<file path="src/rtl/power_ctrl_if.sv">
// power_ctrl_if: button/activity inputs and power-state outputs of the power controller.
// The controller connects through the slave modport; the driving side uses master.
interface power_ctrl_if;
    logic power_btn;
    logic activity;
    logic power;
    logic power_on_pulse;
    logic power_off_pulse;

    modport master (
        output power_btn,
        output activity,
        input  power,
        input  power_on_pulse,
        input  power_off_pulse
    );

    modport slave (
        input  power_btn,
        input  activity,
        output power,
        output power_on_pulse,
        output power_off_pulse
    );
endinterface

</file>
<file path="src/rtl/power_ctrl.sv">
// power_ctrl: synchronised, debounced push-button power sequencer (short press on, long press off).
// Define AUTO_OFF_EN to add the inactivity auto-off timer; otherwise the activity input is ignored.
//
// state      | meaning
// S_OFF      | powered off, waiting for a debounced press
// S_ON_HOLD  | powered on, waiting for the power-on press to be released
// S_ON       | powered on, timing presses for a long-press power-off
// S_OFF_HOLD | powered off by long press, waiting for release
module power_ctrl #(
    parameter int DEBOUNCE_CYCLES   = 2_000_000,
    parameter int LONG_PRESS_CYCLES = 100_000_000,
    parameter int IDLE_CYCLES       = 1_000_000_000
) (
    input  logic        clk,
    input  logic        rst,
    power_ctrl_if.slave bus
);
    localparam int DEB_W  = (DEBOUNCE_CYCLES   > 1) ? $clog2(DEBOUNCE_CYCLES)   : 1;
    localparam int HOLD_W = (LONG_PRESS_CYCLES > 1) ? $clog2(LONG_PRESS_CYCLES) : 1;
    localparam logic [DEB_W-1:0]  DEB_LAST  = DEB_W'(DEBOUNCE_CYCLES - 1);
    localparam logic [HOLD_W-1:0] HOLD_LAST = HOLD_W'(LONG_PRESS_CYCLES - 1);

    typedef enum logic [1:0] {
        S_OFF      = 2'd0,
        S_ON_HOLD  = 2'd1,
        S_ON       = 2'd2,
        S_OFF_HOLD = 2'd3
    } state_t;

    logic              r_sync_1;
    logic              r_sync_2;
    logic              r_btn_db;
    logic [DEB_W-1:0]  r_deb_cnt;
    logic [HOLD_W-1:0] r_hold_cnt;
    logic [HOLD_W-1:0] w_hold_nxt;
    state_t            r_state;
    state_t            w_state_nxt;
    logic              r_power;
    logic              w_power_nxt;
    logic              r_on_pulse;
    logic              w_on_pulse_nxt;
    logic              r_off_pulse;
    logic              w_off_pulse_nxt;

`ifdef AUTO_OFF_EN
    localparam int IDLE_W = (IDLE_CYCLES > 1) ? $clog2(IDLE_CYCLES) : 1;
    localparam logic [IDLE_W-1:0] IDLE_LAST = IDLE_W'(IDLE_CYCLES - 1);

    logic [IDLE_W-1:0] r_idle_cnt;
    logic [IDLE_W-1:0] w_idle_nxt;
`else
    logic w_unused_activity;
    assign w_unused_activity = bus.activity;
`endif

    always_ff @(posedge clk or posedge rst) begin
        if (rst) begin
            r_sync_1 <= 1'b0;
            r_sync_2 <= 1'b0;
        end else begin
            r_sync_1 <= bus.power_btn;
            r_sync_2 <= r_sync_1;
        end
    end

    // A change is accepted only after DEBOUNCE_CYCLES consecutive disagreeing samples.
    always_ff @(posedge clk or posedge rst) begin
        if (rst) begin
            r_btn_db  <= 1'b0;
            r_deb_cnt <= '0;
        end else if (r_sync_2 == r_btn_db) begin
            r_deb_cnt <= '0;
        end else if (r_deb_cnt == DEB_LAST) begin
            r_btn_db  <= r_sync_2;
            r_deb_cnt <= '0;
        end else begin
            r_deb_cnt <= r_deb_cnt + 1'b1;
        end
    end

    always_ff @(posedge clk or posedge rst) begin
        if (rst) begin
            r_state     <= S_OFF;
            r_power     <= 1'b0;
            r_on_pulse  <= 1'b0;
            r_off_pulse <= 1'b0;
            r_hold_cnt  <= '0;
`ifdef AUTO_OFF_EN
            r_idle_cnt  <= '0;
`endif
        end else begin
            r_state     <= w_state_nxt;
            r_power     <= w_power_nxt;
            r_on_pulse  <= w_on_pulse_nxt;
            r_off_pulse <= w_off_pulse_nxt;
            r_hold_cnt  <= w_hold_nxt;
`ifdef AUTO_OFF_EN
            r_idle_cnt  <= w_idle_nxt;
`endif
        end
    end

    always_comb begin
        w_state_nxt     = r_state;
        w_power_nxt     = r_power;
        w_on_pulse_nxt  = 1'b0;
        w_off_pulse_nxt = 1'b0;
        w_hold_nxt      = '0;
`ifdef AUTO_OFF_EN
        w_idle_nxt      = '0;
`endif
        case (r_state)
            S_OFF: begin
                if (r_btn_db) begin
                    w_state_nxt    = S_ON_HOLD;
                    w_power_nxt    = 1'b1;
                    w_on_pulse_nxt = 1'b1;
                end
            end
            S_ON_HOLD: begin
                if (!r_btn_db) begin
                    w_state_nxt = S_ON;
                end
            end
            S_ON: begin
                // Long press only counts while pressed; idle expiry needs the button released,
                // so the two power-off causes can never fire on the same cycle.
                if (r_btn_db) begin
                    if (r_hold_cnt == HOLD_LAST) begin
                        w_state_nxt     = S_OFF_HOLD;
                        w_power_nxt     = 1'b0;
                        w_off_pulse_nxt = 1'b1;
                    end else begin
                        w_hold_nxt = r_hold_cnt + 1'b1;
                    end
                end
`ifdef AUTO_OFF_EN
                else if (!bus.activity) begin
                    if (r_idle_cnt == IDLE_LAST) begin
                        w_state_nxt     = S_OFF;
                        w_power_nxt     = 1'b0;
                        w_off_pulse_nxt = 1'b1;
                    end else begin
                        w_idle_nxt = r_idle_cnt + 1'b1;
                    end
                end
`endif
            end
            S_OFF_HOLD: begin
                if (!r_btn_db) begin
                    w_state_nxt = S_OFF;
                end
            end
            default: begin
                w_state_nxt = S_OFF;
                w_power_nxt = 1'b0;
            end
        endcase
    end

    assign bus.power           = r_power;
    assign bus.power_on_pulse  = r_on_pulse;
    assign bus.power_off_pulse = r_off_pulse;
endmodule

</file>
<file path="src/flat_wrapper.sv">
// flat-port wrapper written by rule: the top's interface ports become plain ports
module power_ctrl_flat 
#(
    parameter int DEBOUNCE_CYCLES   = 2_000_000,
    parameter int LONG_PRESS_CYCLES = 100_000_000,
    parameter int IDLE_CYCLES       = 1_000_000_000
)
  (clk, rst, bus_power_btn, bus_activity, bus_power, bus_power_on_pulse, bus_power_off_pulse);
  power_ctrl_if bus_i ();
  input  logic clk;
  input  logic rst;
  input wire logic [$bits(bus_i.power_btn)-1:0] bus_power_btn;
  input wire logic [$bits(bus_i.activity)-1:0] bus_activity;
  output wire logic [$bits(bus_i.power)-1:0] bus_power;
  output wire logic [$bits(bus_i.power_on_pulse)-1:0] bus_power_on_pulse;
  output wire logic [$bits(bus_i.power_off_pulse)-1:0] bus_power_off_pulse;
  assign bus_i.power_btn = bus_power_btn;
  assign bus_i.activity = bus_activity;
  assign bus_power = bus_i.power;
  assign bus_power_on_pulse = bus_i.power_on_pulse;
  assign bus_power_off_pulse = bus_i.power_off_pulse;
  power_ctrl #(.DEBOUNCE_CYCLES(DEBOUNCE_CYCLES), .LONG_PRESS_CYCLES(LONG_PRESS_CYCLES), .IDLE_CYCLES(IDLE_CYCLES)) u_core (.clk(clk), .rst(rst), .bus(bus_i));
endmodule
</file>
<file path="config.mk">
export PLATFORM = asap7
export DESIGN_NAME = power_ctrl_flat
export DESIGN_NICKNAME = d
export VERILOG_FILES = /design/src/rtl/power_ctrl_if.sv /design/src/rtl/power_ctrl.sv /design/src/flat_wrapper.sv
export SDC_FILE = /design/constraint.sdc
export NUM_CORES = 1
export LEC_CHECK = 0
export ABC_CLOCK_PERIOD_IN_PS = 340
export BUFFER_PORTS_ARGS = -buffer_cell BUFx3_ASAP7_75t_R
export CAP_MARGIN = 20
export CORE_MARGIN = 2
export CORE_UTILIZATION = 35
export CORNER = TC
export CTS_BUF_LIST = BUFx8_ASAP7_75t_R
export DETAILED_ROUTE_END_ITERATION = 8
export SLEW_MARGIN = 0
export SYNTH_ARGS = -nofsm -noshare
export SYNTH_HDL_FRONTEND = slang
export SYNTH_SLANG_ARGS = --single-unit
</file>
<file path="constraint.sdc">
# times in ps, capacitances in fF
create_clock -name clk -period 340 [get_ports clk]
set_input_delay 68 -clock clk [delete_from_list [all_inputs] [get_ports clk]]
set_output_delay 68 -clock clk [all_outputs]
set_load 10 [all_outputs]
</file>
After elaboration in Yosys (flattened, before gate mapping)
Index checks and enable logic that the tools add are counted.
Widths: inputs -> output; s select.
{"block": "op_classes", "addsub": 2, "reduce_logical": 5, "n_lt_le_gt_ge": 0, "shifts": 0, "mux": 20, "div_mod_pow": 0, "bitwise": 1, "n_eq_ne": 11, "multipliers": 0}
{"op": "$mux 27", "count": 3}
{"op": "$mux 21", "count": 2}
{"op": "$add 27x1->27 const B", "count": 1}
{"op": "$eq 27x27->1 const B", "count": 1}
{"op": "$add 21x1->21 const B", "count": 1}
{"op": "$eq 21x21->1 const B", "count": 1}
{"op": "$mux 2", "count": 5}
{"op": "$mux 1", "count": 8}
{"op": "$pmux 2 s4", "count": 1}
{"op": "$ne 2x1->1 const B", "count": 3}
{"op": "$reduce_and 5->1", "count": 1}
{"op": "$eq 2x2->1 const B", "count": 2}
{"op": "$ne 2x2->1 const B", "count": 2}
{"op": "$reduce_and 4->1", "count": 1}
{"op": "$eq 2x1->1 const B", "count": 1}
{"op": "$logic_not 2->1", "count": 1}
{"op": "$pmux 1 s2", "count": 1}
{"op": "$reduce_and 2->1", "count": 1}
{"op": "$reduce_bool 2->1", "count": 1}
{"op": "$eq 1x1->1", "count": 1}
{"op": "$not 1->1", "count": 1}
{"block": "totals", "inputBits": 4, "mem_bits_rw": 0, "n_memories": 0, "latch_bits": 0, "reg_bits": 56, "word_cells": 48, "mem_bits_ro": 0, "output_inout_bits": 3}

Longest topological paths before layout
{"block": "logic_depth", "depth_word": 4, "mapped_depth": 7, "depth_no_buf": 5}

Worst setup path after synthesis
Ideal clock, no wire load.
{"block": "synth_timing", "kind": "register to register", "from": "register u_core.r_deb_cnt[0]", "to": "register u_core.r_deb_cnt[17]", "path_stages_with_launch": 8, "path_buffers": 2, "setup_time_ps": 18.8, "setup_slack_ps": -6.3, "period_less_slack_ps": 346.3, "arrival_time_ps": 327.5, "required_ps": 321.2, "cell_sequence": "DFFASRHQNx1 OR5x1 BUFx3 OR4x2 OR5x1 BUFx6f XOR2x2 AND2x2"}
{"block": "synth_between", "elab_chain_len": 3, "word_cells_on_any_way": 4, "classes_between": "1 x add/sub; 1 x eq/ne; 2 x mux"}
{"element": "start: declaration", "line": "power_ctrl.sv:33", "text": "logic [DEB_W-1:0] r_deb_cnt;"}
{"element": "start signal: assignment", "line": "power_ctrl.sv:77", "text": "r_deb_cnt <= r_deb_cnt + 1'b1;"}
{"element": "$add 21x1->21 or $eq 21x21->1 (tied branches)", "line": "power_ctrl.sv:77, power_ctrl.sv:73"}
{"element": "$mux 21 (*)", "line": "power_ctrl.sv:73", "text": "end else if (r_deb_cnt == DEB_LAST) begin"}
{"element": "$mux 21 (*)", "line": "power_ctrl.sv:71", "text": "end else if (r_sync_2 == r_btn_db) begin"}
Mark *: on every way between the ends. The rest lies on a longest branch, timed or not.
A chain may end at the register's enable or synchronous reset.

Final worst setup path
{"block": "layout_timing", "from": "register u_core.r_hold_cnt[3]", "to": "register u_core.r_hold_cnt[25]"}
{"block": "layout_between", "elab_chain_len": 4, "word_cells_on_any_way": 5, "classes_between": "1 x add/sub; 1 x eq/ne; 3 x mux"}
{"element": "start: declaration", "line": "power_ctrl.sv:34", "text": "logic [HOLD_W-1:0] r_hold_cnt;"}
{"element": "start signal: assignment", "line": "power_ctrl.sv:96", "text": "r_hold_cnt <= w_hold_nxt;"}
{"element": "$add 27x1->27 or $eq 27x27->1 (tied branches)", "line": "power_ctrl.sv:134, power_ctrl.sv:129"}
{"element": "$mux 27 (*)", "line": "power_ctrl.sv:129", "text": "if (r_hold_cnt == HOLD_LAST) begin"}
{"element": "$mux 27 (*)", "line": "power_ctrl.sv:128", "text": "if (r_btn_db) begin"}
{"element": "$mux 27 (*)", "line": "power_ctrl.sv:112", "text": "case (r_state)"}
{"element": "via u_core.w_hold_nxt[25]", "line": "power_ctrl.sv:35", "text": "logic [HOLD_W-1:0] w_hold_nxt;"}
Mark *: on every way through the listed nets, which the timed path passes. The rest lies on a longest branch.

==> reports/results.ini <==
[status]
status=completed

[synthesis]
ys_ff_latch=56
yosysUniqueCellTypes=26
yosys.area_share.simple=0.3044
async_flop_share=1.000
synth_flop_cell=DFFASRHQNx1
synthAdderAreaFrac=0
synth_comb_area_leader=simple AND/OR/NAND/NOR gates
syn-instance-count=247
synth_area_leader_cell=DFFASRHQNx1
synth_xor_area_frac=0.05662
yosys_warnings=1
syn_area_um2=39.66
synth.avg_cell_area_um2=0.1606
ys_seq_area_frac=0.5353
synth-compound-area-share=0.06949
synth_top_area_frac=0.5353
synth_area_leaders=DFFASRHQNx1 (54%), AND3x1 (7.5%), XOR2x2 (5.3%), OAI21x1 (5.0%), NAND2x1 (4.6%)

[clock_network]
ctsHoldBuffers=0
worstSkewPairLatency_ps=50
root_buffer=BUFx8
cts_resized=0
htree_num_levels=2
cts_buffers=5
cts_setup_buffers=0
cts_tree=done
clock_path_buffers=2
clkSlewWorstSetupHoldPaths_ps=21
cts_sinks=56

[sta]
worst_slack_ps=10.14
tightest_slew_ps=142.9
relSlewSlack=0.5533
period_minus_slack_ps=329.9
finalSetupViolCount=0
holdWs_ps=15.22
fmax_mhz=3032
fin_worst_skew_ps=4.056
rsz0062_at_grt=no
tns_ps=0
slew_viol_final=0
hold_violations=0
fin_crit_sh=0.9702

[floorplanning]
start_util=0.3652
core_um2=108.6
dieHeight_um=14.64
num_rows=38
die_w_um=14.64
io_pins=7
dieArea_um2=214.4

[critical_path]
rr_endpoint=u_core.r_hold_cnt[25]
r2r_setup_slack_ps=10
crit_family=simple AND/OR/NAND/NOR gates
cp_cell_sequence=OR5x1, OR4x1, OR4x1, XOR2x2, AND2x2
r2r.worst_path.cells=5
slowest_delay_ps=69
worst_path_max_delay_cell=OR5x1
criticalPathCategory=flop to flop
required_ps=372
path_max_fanout=6
r2r-start=u_core.r_hold_cnt[3]
crit_buf_inv=0
critPathLaunchType=flop
cp.arrival_ps=362
cp-end-kind=flop
critical_path.most_common_cell=OR4x1

[power_and_ir_drop]
ir_worst_vdd_mv=2.579
p_leak_nw=32.86
powerDensity_nw_per_um2=5077

[detailed_routing]
via_count=2481
wl_per_cell_um=1.493
routed_wirelength_um=600
first_iter_violations=98
vias_per_cell=6.172
drc=0
drtPass1Iterations=2
ant_nets=0

[place]
gp_congestion=0.5363
dp.cells=394
pre_cts_ws_ps=7.429
portBuffers=5
hpwlAfterDp_um=438.7

[hold_path]
hp-class=input port to flop
hold_path_depth=1
hold_start=bus_power_btn
hold_path_end=u_core.r_sync_1

[layout]
top_regs=u_core.r_hold_cnt x27, u_core.r_deb_cnt x21, u_core.r_state x2
register_area_um2=21.23
largest_reg_flops=27
nFillCells=553
syn_to_final_growth_pct=18.16
drive_above_1_share=0.2454
utilization=0.4315
multiInputGateArea_um2=17.09
top_register=u_core.r_hold_cnt
fin_nets=329
mostFrequentLayoutCells=DFFASRHQNx1 (56), TIEHIx1 (56), AND3x1 (34), BUFx3 (24), NAND2x1 (21)
instances_no_fill=402
n_antenna_cell=0

[global_route]
grt_pass1_vias=2340
grt_pass1_wl_mm=1.064
grt_usage=0.03618
grt_overflow_total=0
grt_max_degree=34

[run]
drv_cap=0

-- kinds of logic (layout without fill, tap and decap cells) --
logic type,Yosys count,count (layout)
other cells,1,56
simple gates,130,130
xor+xnor,14,14
buf+inv,22,46
flops,56,56
compound gates,24,24
-- cell usage after synthesis (5+ instances only) --
| master | n |
|---|---|
| XOR2x2 | 13 |
| AND3x1 | 34 |
| OA211x2 | 5 |
| OR4x1 | 14 |
| DFFASRHQNx1 | 56 |
| OR3x1 | 18 |
| OR2x2 | 10 |
| NAND2x1 | 21 |
| OAI21x1 | 17 |
| BUFx2 | 7 |
| OR5x1 | 7 |
| INVx1 | 13 |
| AND2x2 | 13 |
-- worst max path at each step --
stage / depth (start not counted) / end / startpoint / slack, ps
global route: 5 / u_core.r_hold_cnt[20] / u_core.r_hold_cnt[3] / 4
global placement: 5 / u_core.r_hold_cnt[20] / u_core.r_hold_cnt[3] / 9
finish: 5 / u_core.r_hold_cnt[25] / u_core.r_hold_cnt[3] / 10
CTS: 5 / u_core.r_hold_cnt[20] / u_core.r_hold_cnt[3] / 2
detailed placement: 5 / u_core.r_hold_cnt[20] / u_core.r_hold_cnt[3] / 7
floorplan: 7 / u_core.r_deb_cnt[17] / u_core.r_deb_cnt[1] / 0.6
-- report_power, final --
part	leakage (nW)	total, mW	internal, mW	switching (mW)
combinational	23.5	0.0144	0.00354	0.0109
clock	1.35	0.114	0.0530	0.0611
sequential	7.96	0.109	0.109	0.000764
-- per-stage QoR --
stage	instance area, um^2	total power [mW]
after floorplan	42.06	0.1240
after global placement	45.80	0.1270
after detailed placement	45.80	0.1271
after CTS	46.85	0.2404
after global routing	46.86	0.2469
final	46.86	0.2379
-- per-layer routing --
layer | GRT usage | share of wire | wire length [um]
M2 | 0.08120 | 0.41 | 247
M3 | 0.07589 | 0.53 | 316
M4 | 0.009399 | 0.040 | 24
M5 | 0.008860 | 0.018 | 11
M6 | 0 | 0 | 0
M7 | 0 | 0 | 0
-- cell type report --
cell class,count,area share
tie,56,0.05227
sequential,56,0.4530
tap,76,0.04729
inverter,13,0.01245
multi-input combinational,168,0.3647
timing repair buffer,25,0.04792
clock buffer,5,0.01867
clock inverter,3,0.003734
(Power assumes the default switching activity.)
